$ cat src/rtl/decoder_pkg.sv
// Shared constants and decode helpers for the scanning one-hot decoder.
package decoder_pkg;

  localparam logic MODE_DIRECT = 1'b0;
  localparam logic MODE_SCAN   = 1'b1;
  localparam logic DIR_UP      = 1'b0;
  localparam logic DIR_DOWN    = 1'b1;

  // Helpers work at a fixed maximum width; callers widen the index and
  // keep the low 2^N bits of the result.
  localparam int MAX_N = 10;
  localparam int MAX_W = 1 << MAX_N;

  function automatic logic [MAX_W-1:0] onehot(input logic [MAX_N-1:0] i);
    logic [MAX_W-1:0] v;
    v    = '0;
    v[i] = 1'b1;
    return v;
  endfunction

  function automatic logic [MAX_W-1:0] apply_pol(input logic [MAX_W-1:0] v,
                                                 input logic active_low);
    return active_low ? ~v : v;
  endfunction

endpackage

$ cat src/rtl/decoder_scan_if.sv
// Control and result bundle of the scanning decoder.
interface decoder_scan_if #(parameter int N = 2);
  logic               en;
  logic               mode;
  logic               dir;
  logic               load;
  logic [N-1:0]       S;
  logic [(1<<N)-1:0]  D;
  logic [N-1:0]       idx;
  logic               valid;
  logic               wrap;

  modport master (output en, mode, dir, load, S, input D, idx, valid, wrap);
  modport slave  (input en, mode, dir, load, S, output D, idx, valid, wrap);
endinterface

$ cat src/rtl/decoder_scan_dwell.sv
// Dwell counter: counts 0..DWELL-1 while inc is high; tick marks the last count.
module dwell_counter #(
  parameter int DWELL = 1
) (
  input  logic clk,
  input  logic rst_n,
  input  logic clr,
  input  logic inc,
  output logic tick
);
  localparam int CW = (DWELL > 1) ? $clog2(DWELL) : 1;

  logic [CW-1:0] r_cnt;

  assign tick = inc && (r_cnt == CW'(DWELL - 1));

  // clear wins over increment; the count rolls to 0 on the tick
  always_ff @(posedge clk) begin
    if (!rst_n)   r_cnt <= '0;
    else if (clr) r_cnt <= '0;
    else if (inc) r_cnt <= tick ? '0 : r_cnt + CW'(1);
  end
endmodule

$ cat src/rtl/decoder_scan.sv
// Registered N-to-2^N decoder with enable, output polarity and auto-scan.
module decoder_scan
  import decoder_pkg::*;
#(
  parameter int N          = 2,
  parameter int DWELL      = 1,
  parameter bit ACTIVE_LOW = 1'b0
) (
  input  logic           clk,
  input  logic           rst_n,
  decoder_scan_if.slave  bus
);
  localparam int W = 1 << N;

  logic [N-1:0]     r_idx;
  logic [W-1:0]     r_d;
  logic             r_valid;
  logic             r_wrap;

  logic             w_clr;
  logic             w_inc;
  logic             w_tick;
  logic [N-1:0]     w_idx_nxt;
  logic             w_wrap_nxt;
  logic [MAX_W-1:0] w_dec_full;
  logic [W-1:0]     w_d_nxt;
  logic             w_unused_hi;

  // direct mode and load restart the dwell; scan without load advances it
  assign w_clr = bus.en && (bus.mode == MODE_DIRECT || bus.load);
  assign w_inc = bus.en && (bus.mode == MODE_SCAN) && !bus.load;

  dwell_counter #(.DWELL(DWELL)) u_dwell (
    .clk   (clk),
    .rst_n (rst_n),
    .clr   (w_clr),
    .inc   (w_inc),
    .tick  (w_tick)
  );

  // next index: take S in direct/load, else step on tick with wrap detect
  always_comb begin
    w_idx_nxt  = r_idx;
    w_wrap_nxt = 1'b0;
    if (bus.mode == MODE_DIRECT || bus.load) begin
      w_idx_nxt = bus.S;
    end else if (w_tick) begin
      if (bus.dir == DIR_DOWN) begin
        w_idx_nxt  = r_idx - N'(1);
        w_wrap_nxt = (r_idx == '0);
      end else begin
        w_idx_nxt  = r_idx + N'(1);
        w_wrap_nxt = (r_idx == '1);
      end
    end
  end

  assign w_dec_full  = apply_pol(onehot(MAX_N'(w_idx_nxt)), ACTIVE_LOW);
  assign w_d_nxt     = w_dec_full[W-1:0];
  // bits above 2^N are always inactive and intentionally dropped
  assign w_unused_hi = ^w_dec_full;

  // state update; disabled cycles blank D but keep the index
  always_ff @(posedge clk) begin
    if (!rst_n) begin
      r_idx   <= '0;
      r_d     <= {W{ACTIVE_LOW}};
      r_valid <= 1'b0;
      r_wrap  <= 1'b0;
    end else if (!bus.en) begin
      r_d     <= {W{ACTIVE_LOW}};
      r_valid <= 1'b0;
      r_wrap  <= 1'b0;
    end else begin
      r_idx   <= w_idx_nxt;
      r_d     <= w_d_nxt;
      r_valid <= 1'b1;
      r_wrap  <= w_wrap_nxt;
    end
  end

  assign bus.D     = r_d;
  assign bus.idx   = r_idx;
  assign bus.valid = r_valid;
  assign bus.wrap  = r_wrap;
endmodule
$ cat src/flat_wrapper.sv
// flat-port wrapper written by rule: the top's interface ports become plain ports
module decoder_scan_flat import decoder_pkg::*;
#(
  parameter int N          = 2,
  parameter int DWELL      = 1,
  parameter bit ACTIVE_LOW = 1'b0
)
  (clk, rst_n, bus_en, bus_mode, bus_dir, bus_load, bus_S, bus_D, bus_idx, bus_valid, bus_wrap);
  decoder_scan_if #(.N(N)) bus_i ();
  input  logic clk;
  input  logic rst_n;
  input wire logic [$bits(bus_i.en)-1:0] bus_en;
  input wire logic [$bits(bus_i.mode)-1:0] bus_mode;
  input wire logic [$bits(bus_i.dir)-1:0] bus_dir;
  input wire logic [$bits(bus_i.load)-1:0] bus_load;
  input wire logic [$bits(bus_i.S)-1:0] bus_S;
  output wire logic [$bits(bus_i.D)-1:0] bus_D;
  output wire logic [$bits(bus_i.idx)-1:0] bus_idx;
  output wire logic [$bits(bus_i.valid)-1:0] bus_valid;
  output wire logic [$bits(bus_i.wrap)-1:0] bus_wrap;
  assign bus_i.en = bus_en;
  assign bus_i.mode = bus_mode;
  assign bus_i.dir = bus_dir;
  assign bus_i.load = bus_load;
  assign bus_i.S = bus_S;
  assign bus_D = bus_i.D;
  assign bus_idx = bus_i.idx;
  assign bus_valid = bus_i.valid;
  assign bus_wrap = bus_i.wrap;
  decoder_scan #(.N(N), .DWELL(DWELL), .ACTIVE_LOW(ACTIVE_LOW)) u_core (.clk(clk), .rst_n(rst_n), .bus(bus_i));
endmodule
$ cat config.mk
export PLATFORM = ihp-sg13g2
export DESIGN_NAME = decoder_scan_flat
export DESIGN_NICKNAME = d
export VERILOG_FILES = /design/src/rtl/decoder_pkg.sv /design/src/rtl/decoder_scan_if.sv /design/src/rtl/decoder_scan_dwell.sv /design/src/rtl/decoder_scan.sv /design/src/flat_wrapper.sv
export SDC_FILE = /design/constraint.sdc
export NUM_CORES = 1
export LEC_CHECK = 0
export BUFFER_PORTS_ARGS = -buffer_cell sg13g2_buf_2
export CAP_MARGIN = 5
export CELL_PAD_IN_SITES_DETAIL_PLACEMENT = 0
export CELL_PAD_IN_SITES_GLOBAL_PLACEMENT = 1
export CORE_AREA = 18 18 81 84
export CTS_BUF_LIST = sg13g2_buf_8
export DETAILED_ROUTE_END_ITERATION = 6
export DIE_AREA = 0 0 99 102
export PLACE_DENSITY = 0.53
export SYNTH_ARGS = -nofsm -noshare
export SYNTH_HDL_FRONTEND = slang
export SYNTH_HIERARCHICAL = 1
export SYNTH_SLANG_ARGS = --single-unit
$ cat constraint.sdc
create_clock -name clk -period 2 [get_ports clk]
set_input_delay 0.4 -clock clk [delete_from_list [all_inputs] [get_ports clk]]
set_output_delay 0.4 -clock clk [all_outputs]
set_load 0.05 [all_outputs]
==> flow_summary.yaml, run 1 <==
cts:
  clock_latency_ns: 0.12
  cts_tree: "built"
  htree_levels: 1
  cts_resized: 0
  cts_buffers: 3
  cts_setup_buffers: 0
  clock_path_buffers: 2
  hold_buffers: 0
  clockRootBuffer: "buf_8"
  path_clk_slew_ns: 0.02
  cts.sinks: 9
die:
  fp.dieH_um: 102
  die-area_um2: 10100
  taps: 0
  row_count: 17
  core-area_um2: 4010
  die_w_um: 99
  start_util: 0.2095
  pin_count: 16
worst_setup_path:
  cp.arrival_ns: 1.53
  slowest_delay_ns: 0.26
  crit_path_end_kind: "register"
  slowest_stage: "nor4_1"
  path_cells: "buf_2 -> nor2b_1 -> and2_1 -> nor2b_1 -> inv_1 -> nor4_1 -> nor4_2 -> and3_1"
  required_ns: 2.01
  critPathBufInv: 2
  cpLargestDelayFamily: "simple AND/OR/NAND/NOR gates"
  cp_max_fo: 4
  path_common_cell: "nor2b_1"
  start_kind: "input port"
  worstSetupPathType: "in -> reg"
cells_and_area:
  final_common_cell: "buf_2"
  final_util: 0.2751
  layout.cells.non_filler: 75
  layout_common_cells: "15 x buf_2, 9 x dfrbpq_1, 9 x tiehi"
  diodes: 0
  area_growth_pct: 31.32
  drive_gt1_frac: 0.2933
  fin_nets: 84
routing:
  drc: 0
  drtIter0Drc: 22
  vias: 335
  ant_nets: 0
  wirelength_mm: 1.442
  via_per_inst: 4.467
  routedWlPerCell_um: 19.23
  drt_first_pass_iters: 3
place:
  placedCellCount: 71
  portBuffers: 15
  hpwl_mm: 1.191
  globalplace.congestion: 0.4759
sta:
  final-hold-violation-count: 0
  worst_pin_slew_ns: 0.2509
  max_freq_ghz: 0.6560
  drv_fanout: 0
  final_max_slew_viol_count: 0
  setup_tns_ns: 0
  min_period_over_period: 0.7622
  finalClockSkew_ns: 0.0001908
  setup_viol: 0
  final.min_clock_period_ns: 1.524
  rsz0062_at_grt: "false"
  slew_headroom: 0.8999
power:
  power.density_nw_per_um2: 412.6
  fin_total_pwr_mw: 0.4552
  p_leak_nw: 183.3
  ir_drop_mv: 0.8506
grt:
  grt_pass1_wl_mm: 2.340
  grt_use_total: 0.02326
  antenna_found_initial: 0
  grt_pass1_vias: 385
  grt_overflow: 0
  grt_max_degree: 8
synthesis:
  seq_area_frac_synth: 0.5249
  synth.distinct_cells: 20
  synth.area.top_cells: "dfrbpq_1 52%, nor2b_1 5.4%, nor4_2 5.2%, and2_1 4.3%, nor2_1 3.5%"
  synth_top_area_frac: 0.5249
  yosysWarnings: 5
  yosys_register_bits: 9
  synthCells: 49
  synth_top_cell_by_area: "dfrbpq_1"
  avgSynthCellArea_um2: 17.14
  syn_area_um2: 840.1
min_path:
  hp-class: "reg -> reg"
flow_run:
  maxCapViolCount: 0
run_status:
  status: "completed"
[worst reg2reg max path, stage by stage, from the launching register on]
cell and delay (ns):
dfrbpq_1 0.24, xnor2_1 0.16, nor4_1 0.10, nor4_2 0.23, and3_1 0.16
[Yosys cell counts (all sizes together)]
master / n
xor2: 1
nor2: 4
o21ai: 2
nand2b: 1
a21o: 1
inv: 6
tiehi: 2
a22oi: 1
nor4: 4
nor2b: 5
nand2: 2
dfrbpq: 9
and2: 4
mux2: 1
and3: 2
xnor2: 1
nor3: 1
a21oi: 2
[path summary, 6_finish.rpt]
path / slack [ns] / endpoint / from / depth (start not counted)
worst max register to register: 0.99 / u_core/bus.D[1] / u_core/bus.idx[0] / 4
worst min-delay path: 0.29 / u_core/u_dwell/r_cnt / u_core/u_dwell/r_cnt / 2
worst min register to register: 0.29 / u_core/u_dwell/r_cnt / u_core/u_dwell/r_cnt / 2
worst max-delay path: 0.48 / u_core/bus.D[1] / bus_mode / 8
[flip-flops by register name, indices dropped and copies added (netlist names)]
name	flops
u_core/bus.D	4
u_core/bus.wrap	1
u_core/u_dwell/r_cnt	1
u_core/bus.valid	1
u_core/bus.idx	2
[layout make-up]
class                   count  area (um^2)
tie cells                   9        65.32
multi-input cells          32        346.6
repair buffers             15        136.1
inverters                   6        38.10
clock buffers               3        70.76
flip-flops and latches      9        440.9
fillers                   293         2907
clock inverters             1        5.443
[cells by family after synthesis]
| logic type | after synthesis | share of synthesized area |
|---|---|---|
| AND/OR/NAND/NOR | 23 | 0.2851 |
| multiplexers | 1 | 0.02160 |
| AO/OA/AOI/OAI | 6 | 0.07123 |
| XOR/XNOR | 2 | 0.03456 |
| buffers and inverters | 6 | 0.04536 |
| flip-flops | 9 | 0.5249 |
| other | 2 | 0.01728 |
[routing by layer]
layer / vias to the layer above / GRT usage / wire length, um
Metal2: 124 / 0.05689 / 754
Metal4: 0 / 0 / 0
Metal1: 211 / - / -
Metal3: 0 / 0.03790 / 687
Metal5: - / 0 / 0
[power breakdown]
group	total (mW)	internal, mW	switching, mW
combinational	0.0437	0.0169	0.0268
sequential	0.254	0.251	0.00253
clock	0.158	0.112	0.0458
[per-stage QoR]
stage,hold slack (ns),worst slack (ns),instance area [um^2]
after CTS,0.2903,0.4628,1103
final,0.2875,0.4755,1103
after detailed placement,0.2827,0.3387,1027
after global placement,0.2770,0.3225,1027
after global routing,0.3083,0.3767,1103
after floorplan,0.2692,0.5766,890.9
(Power assumes the default switching activity.)
==> run 2, diff against run 1 <==
--- a/config.mk
+++ b/config.mk
@@ -5,6 +5,7 @@
 export SDC_FILE = /design/constraint.sdc
 export NUM_CORES = 1
 export LEC_CHECK = 0
+export ABC_AREA = 1
 export BUFFER_PORTS_ARGS = -buffer_cell sg13g2_buf_2
 export CAP_MARGIN = 5
 export CELL_PAD_IN_SITES_DETAIL_PLACEMENT = 0
==> constraint.sdc (replaced) <==
create_clock -name clk -period 1.5 [get_ports clk]
set_input_delay 0.3 -clock clk [delete_from_list [all_inputs] [get_ports clk]]
set_output_delay 0.3 -clock clk [all_outputs]
set_load 0.05 [all_outputs]
==> run 2 against run 1 <==
Against the previous run: area after synthesis down 2.2%; clock power up 35%; register-to-register slack worse by 0.39 ns; sequential share of layout area up 0.40 points; count of clock-buffer cells in the layout stayed put; synthesized cell count up 6.1%; critical path type unchanged; largest cell class unchanged; hold slack worse by 0.012 ns; cell count grew 5.3%; cell area is 0.99% lower; combinational power increased by 36%; die area did not move.
==> flow_summary.yaml, run 2 <==
cells_and_area:
  diodes: 0
  final_common_cell: "buf_2"
  layout_common_cells: "15 x buf_2, 9 x dfrbpq_1, 9 x tiehi"
  fin_nets: 88
  area_growth_pct: 32.89
  num-fill-cells: 285
  largest_reg_flops: 4
  drive_gt1_frac: 0.3291
synthesis:
  synth_top_area_frac: 0.5364
  avgSynthCellArea_um2: 15.81
  yosysMostFrequentCell: "dfrbpq_1"
  synth-simple-area-share: 0.3024
  synthMuxAreaShare: 0
  synth_compound_area_frac: 0.03974
  synth_comb_area_leader: "simple AND/OR/NAND/NOR gates"
  syn_area_um2: 821.9
  synth.distinct_cells: 19
  synth_top_cell_by_area: "dfrbpq_1"
  ys_top_cells_by_count: "9 x dfrbpq_1, 7 x nand3_1, 5 x inv_1, 5 x nand2_1, 5 x nor2_1"
  synth.area.top_cells: "dfrbpq_1 54%, nand3_1 7.7%, nand2_1 4.4%, nor2_1 4.4%, nor2b_1 4.4%"
  yosysWarnings: 5
  seq_area_frac_synth: 0.5364
  synthCells: 52
  synth_ff_type: "dfrbpq_1"
  yosys_register_bits: 9
  synth-xor-area-share: 0.03532
routing:
  drt_first_pass_iters: 3
  via_per_inst: 4.658
  drtIter0Drc: 17
  ant_nets: 0
  vias: 368
  routedWlPerCell_um: 18.18
  metal4_length_um: 0
  wirelength_metal2_um: 807
  drc: 0
  dr_wl_metal3_um: 629
  wirelength_mm: 1.436
place:
  portBuffers: 15
  globalplace.congestion: 0.4885
  hpwl_mm: 1.191
grt:
  grt_pass1_wl_mm: 2.419
  grt_overflow: 0
  grt_pass1_vias: 402
  antenna_found_initial: 0
  grt_max_degree: 7
  grt_use_total: 0.02315
cts:
  clockRootBuffer: "buf_8"
  htree_levels: 1
  cts_buffers: 3
  clock_latency_ns: 0.12
  cts_resized: 0
  cts.sinks: 9
  cts_setup_buffers: 0
  hold_buffers: 0
  clock_path_buffers: 2
  cts_tree: "built"
  path_clk_slew_ns: 0.02
worst_setup_path:
  path_cells: "buf_2 -> nor2b_2 -> inv_1 -> nor2_1 -> inv_4 -> nor2_1 -> xor2_1 -> a21oi_2 -> nor2_1 -> nor2b_1"
  required_ns: 1.50
  cp_max_fo: 5
  worstSetupPathType: "in -> reg"
  start_kind: "input port"
  crit_path_end_kind: "register"
  cp.arrival_ns: 1.22
  path_common_cell: "nor2_1"
  slowest_stage: "xor2_1"
  slowest_delay_ns: 0.16
die:
  fp.dieH_um: 102
  pin_count: 16
  core-area_um2: 4010
  die-area_um2: 10100
  row_count: 17
  start_util: 0.2050
  die_w_um: 99
  taps: 0
sta:
  finalClockSkew_ns: 0.0005499
  drv_fanout: 0
  rsz0062_at_grt: "false"
  slew_headroom: 0.9325
  final.min_clock_period_ns: 1.212
  setup_tns_ns: 0
  max_freq_ghz: 0.8248
  final_max_slew_viol_count: 0
  worst_pin_slew_ns: 0.1692
  min_period_over_period: 0.8083
  final-hold-violation-count: 0
  setup_viol: 0
run_status:
  status: "completed"
min_path:
  hp-class: "reg -> reg"
power:
  fin_total_pwr_mw: 0.6126
  p_leak_nw: 185.9
  power.density_nw_per_um2: 560.9
  ir_drop_mv: 3.134
flow_run:
  maxCapViolCount: 0
-- run 2: cell count changes in the layout (fill, tap and decap cells not counted), moves of 2 or more --
cell | before | now
nor4_1 | 2 | 0
nand2_2 | 0 | 2
and2_1 | 4 | 1
nor4_2 | 2 | 0
nand2_1 | 2 | 5
nand3_1 | 0 | 7
and3_1 | 2 | 0
-- run 2: routing by layer --
metal | part of all wire | track usage | vias up
Metal2 | 0.56 | 0.05783 | 156
Metal4 | 0 | 0 | 0
Metal3 | 0.44 | 0.03679 | 0
Metal5 | 0 | 0 | -
Metal1 | - | - | 212
-- run 2: critical path: cells and delay by family --
family / cells / cell delay, ns
AOI/OAI and AO/OA: 1 / 0.11
xor gates and xnor gates: 1 / 0.16
and+or+nand+nor: 5 / 0.52
buffers and inverters: 3 / 0.14
-- run 2: final timing paths --
kind,startpoint,end,slack [ns],cells after the start
worst max-delay path,bus_mode,u_core/bus.D[1],0.29,10
worst min-delay path,u_core/u_dwell/r_cnt,u_core/u_dwell/r_cnt,0.28,2
worst max register to register,u_core/bus.idx[0],u_core/bus.D[3],0.60,5
worst min register to register,u_core/u_dwell/r_cnt,u_core/u_dwell/r_cnt,0.28,2
-- run 2: area by class of cell --
cell class / instances / area [um^2] / area share
Clock buffer: 3 / 70.76 / 0.06478
Clock inverter: 1 / 5.443 / 0.004983
Inverter: 8 / 56.25 / 0.05149
Multi-Input combinational cell: 33 / 310.3 / 0.2841
Sequential cell: 9 / 440.9 / 0.4037
Tie cell: 9 / 65.32 / 0.05980
Timing Repair Buffer: 16 / 143.3 / 0.1312
-- run 2: report_power, final --
group,switching [mW],total [mW],internal [mW]
sequential,0.00400,0.339,0.335
clock,0.0648,0.214,0.149
combinational,0.0370,0.0594,0.0224
total,0.106,0.613,0.507
-- run 2: cells by family (layout without fill, tap and decap cells) --
family | after synthesis | in the layout
AO/OA/AOI/OAI | 3 | 3
AND/OR/NAND/NOR | 28 | 28
buffers and inverters | 8 | 28
flip-flops | 9 | 9
other | 2 | 9
XOR/XNOR | 2 | 2
-- run 2: metrics by stage --
stage               cell area (um^2)  cells  utilization  hold slack [ns]  worst slack [ns]
CTS                             1092     79       0.2724           0.2760            0.2782
finish                          1092     79       0.2724           0.2754            0.2875
floorplan                      872.7     59            -           0.2567            0.2405
detailed placement              1016     75       0.2534           0.2682            0.1499
global placement                1016     75       0.2534           0.2690            0.1849
global route                    1092     79       0.2724           0.2899            0.1480
==> run 3, diff against run 2 <==
--- a/config.mk
+++ b/config.mk
@@ -5,7 +5,7 @@
 export SDC_FILE = /design/constraint.sdc
 export NUM_CORES = 1
 export LEC_CHECK = 0
-export ABC_AREA = 1
+export ABC_AREA = 0
 export BUFFER_PORTS_ARGS = -buffer_cell sg13g2_buf_2
 export CAP_MARGIN = 5
 export CELL_PAD_IN_SITES_DETAIL_PLACEMENT = 0
@@ -14,7 +14,7 @@
 export CTS_BUF_LIST = sg13g2_buf_8
 export DETAILED_ROUTE_END_ITERATION = 6
 export DIE_AREA = 0 0 99 102
-export PLACE_DENSITY = 0.53
+export PLACE_DENSITY = 0.55
 export SYNTH_ARGS = -nofsm -noshare
 export SYNTH_HDL_FRONTEND = slang
 export SYNTH_HIERARCHICAL = 1
==> constraint.sdc (replaced) <==
create_clock -name clk -period 1 [get_ports clk]
set_input_delay 0.2 -clock clk [delete_from_list [all_inputs] [get_ports clk]]
set_output_delay 0.2 -clock clk [all_outputs]
set_load 0.05 [all_outputs]
==> run 3 against run 2 <==
Against the previous run: global-route usage about the same; count of clock-buffer cells in the layout did not move; routed wire length grew 2.9%; cell count up 10%; non-clock buffer count up 11; highest routed layer is now Metal4; critical path type unchanged; clock power up 48%; largest power group unchanged; sequential share of layout area is 5.8 points lower; critical endpoint is now u_core/bus.D[2]; critical path depth is 2 lower; worst setup slack got worse by 0.28 ns; register-to-register slack got worse by 0.51 ns.
==> flow_summary.yaml, run 3 (synthesized netlist as in run 1, its figures left out) <==
cells_and_area:
  layout_common_cells: "14 x buf_2, 11 x buf_1, 9 x tiehi"
  largest_reg_flops: 4
  final_common_cell: "buf_2"
  drive_gt1_frac: 0.3678
  area_growth_pct: 52.27
  diodes: 0
  fin_nets: 96
die:
  row_count: 17
  core-area_um2: 4010
  start_util: 0.2095
  pin_count: 16
  die-area_um2: 10100
  die_w_um: 99
  fp.dieH_um: 102
  taps: 0
routing:
  wirelength_mm: 1.478
  metal4_length_um: 3
  wirelength_metal2_um: 781
  ant_nets: 0
  drc: 0
  via_per_inst: 4.586
  drtIter0Drc: 14
  routedWlPerCell_um: 16.99
  vias: 399
  dr_wl_metal3_um: 694
  drt_first_pass_iters: 2
sta:
  setup_tns_ns: 0
  fin_ws_ns: 0.006595
  min_period_over_period: 0.9934
  max_freq_ghz: 1.007
  final_max_slew_viol_count: 0
  slew_headroom: 0.9207
  final-hold-violation-count: 0
  final.min_clock_period_ns: 0.9934
  rsz0062_at_grt: "true"
  setup_viol: 0
  finalClockSkew_ns: 0.001174
  drv_fanout: 0
  worst_pin_slew_ns: 0.1987
worst_setup_path:
  slowest_stage: "mux2_2"
  critPathBufInv: 1
  cp_max_fo: 4
  start_kind: "input port"
  crit_path_end_kind: "register"
  worstSetupPathType: "in -> reg"
  slowest_delay_ns: 0.17
  required_ns: 1.00
  cpLargestDelayFamily: "simple AND/OR/NAND/NOR gates"
  path_common_cell: "nor2b_2"
  cp.arrival_ns: 0.99
  reg2reg_slack_ns: 0.09
  path_cells: "buf_16 -> nor2b_2 -> and2_1 -> nor2b_2 -> xor2_1 -> mux2_2 -> nor2_2 -> nor2b_1"
place:
  portBuffers: 15
  pre_cts_ws_ns: -0.1440
  hpwl_mm: 1.248
  globalplace.congestion: 0.4696
grt:
  grt_overflow: 0
  grt_pass1_vias: 407
  grt_max_degree: 7
  antenna_found_initial: 0
  grt_use_total: 0.02295
  grt_pass1_wl_mm: 2.426
power:
  p_leak_nw: 177.6
  intPower_mw: 0.7791
  p_sw_mw: 0.1581
  comb_power_share: 0.121
  clockPowerShare: 0.338
  power.density_nw_per_um2: 732.7
  ir_drop_mv: 1.667
  sw_frac_of_total: 0.1686
  fin_total_pwr_mw: 0.9373
  pwr-share-seq: 0.541
cts:
  path_clk_slew_ns: 0.02
  cts_buffers: 3
  clockRootBuffer: "buf_8"
  clock_latency_ns: 0.12
  hold_buffers: 0
  cts.sinks: 9
  clock_path_buffers: 2
  cts_tree: "built"
  htree_levels: 1
min_path:
  hp-class: "in -> reg"
run_status:
  status: "completed"
flow_run:
  maxCapViolCount: 0
## run 3: cell count changes in the layout (fill, tap and decap cells not counted), moves of 2 or more
cell     change
nor2_1       -3
nand3_1      -7
nand2_2      -2
nand2_1      -3
buf_1       +10
and3_1       +2
and2_1       +3
nor4_2       +3
## run 3: area by class of cell
| class | count | area [um^2] |
|---|---|---|
| Sequential cell | 9 | 442.7 |
| Clock inverter | 1 | 5.443 |
| Inverter | 6 | 39.92 |
| Clock buffer | 3 | 70.76 |
| Tie cell | 9 | 65.32 |
| Fill cell | 271 | 2731 |
| Timing Repair Buffer | 27 | 275.8 |
| Multi-Input combinational cell | 32 | 379.2 |
## run 3: worst paths after layout
check	start	endpoint	cells after the start
worst max-delay path	bus_mode	u_core/bus.D[2]	8
worst min-delay path	rst_n	u_core/u_dwell/r_cnt	3
worst max register to register	u_core/bus.idx[0]	u_core/bus.D[1]	4
worst min register to register	u_core/u_dwell/r_cnt	u_core/u_dwell/r_cnt	2
## run 3: stage by stage
stage	util	hold slack, ns	cell area (um^2)	std cells
after floorplan	-	0.2779	916.3	56
after global placement	0.2828	0.2885	1134	80
after detailed placement	0.2828	0.2937	1134	80
after CTS	0.3054	0.2527	1225	85
after global routing	0.3190	0.2598	1279	87
final	0.3190	0.2524	1279	87
## run 3: layer usage
layer   vias up  track usage  part of all wire
Metal2      163      0.05501              0.53
Metal4        0            0            0.0020
Metal5        -            0                 0
Metal1      234            -                 -
Metal3        2      0.03828              0.47
## run 3: worst min-delay path: cells and delay by family
family / cells / cell delay, ns
buffers and inverters: 2 / 0.11
and+or+nand+nor: 1 / 0.03
## run 3: power by group through the flow
stage,registers [mW],logic (mW),clock network [mW]
global route,0.508,0.126,0.340
floorplan,0.532,0.0426,0
detailed placement,0.511,0.104,0
global placement,0.511,0.103,0
CTS,0.507,0.107,0.323
finish,0.507,0.114,0.316
## run 3: timing repair
action	in CTS	in global routing
pin swaps	1	7
hold endpoints to repair	0	0
setup buffers	1	2
resized for setup	2	3
setup endpoints to repair	4	6
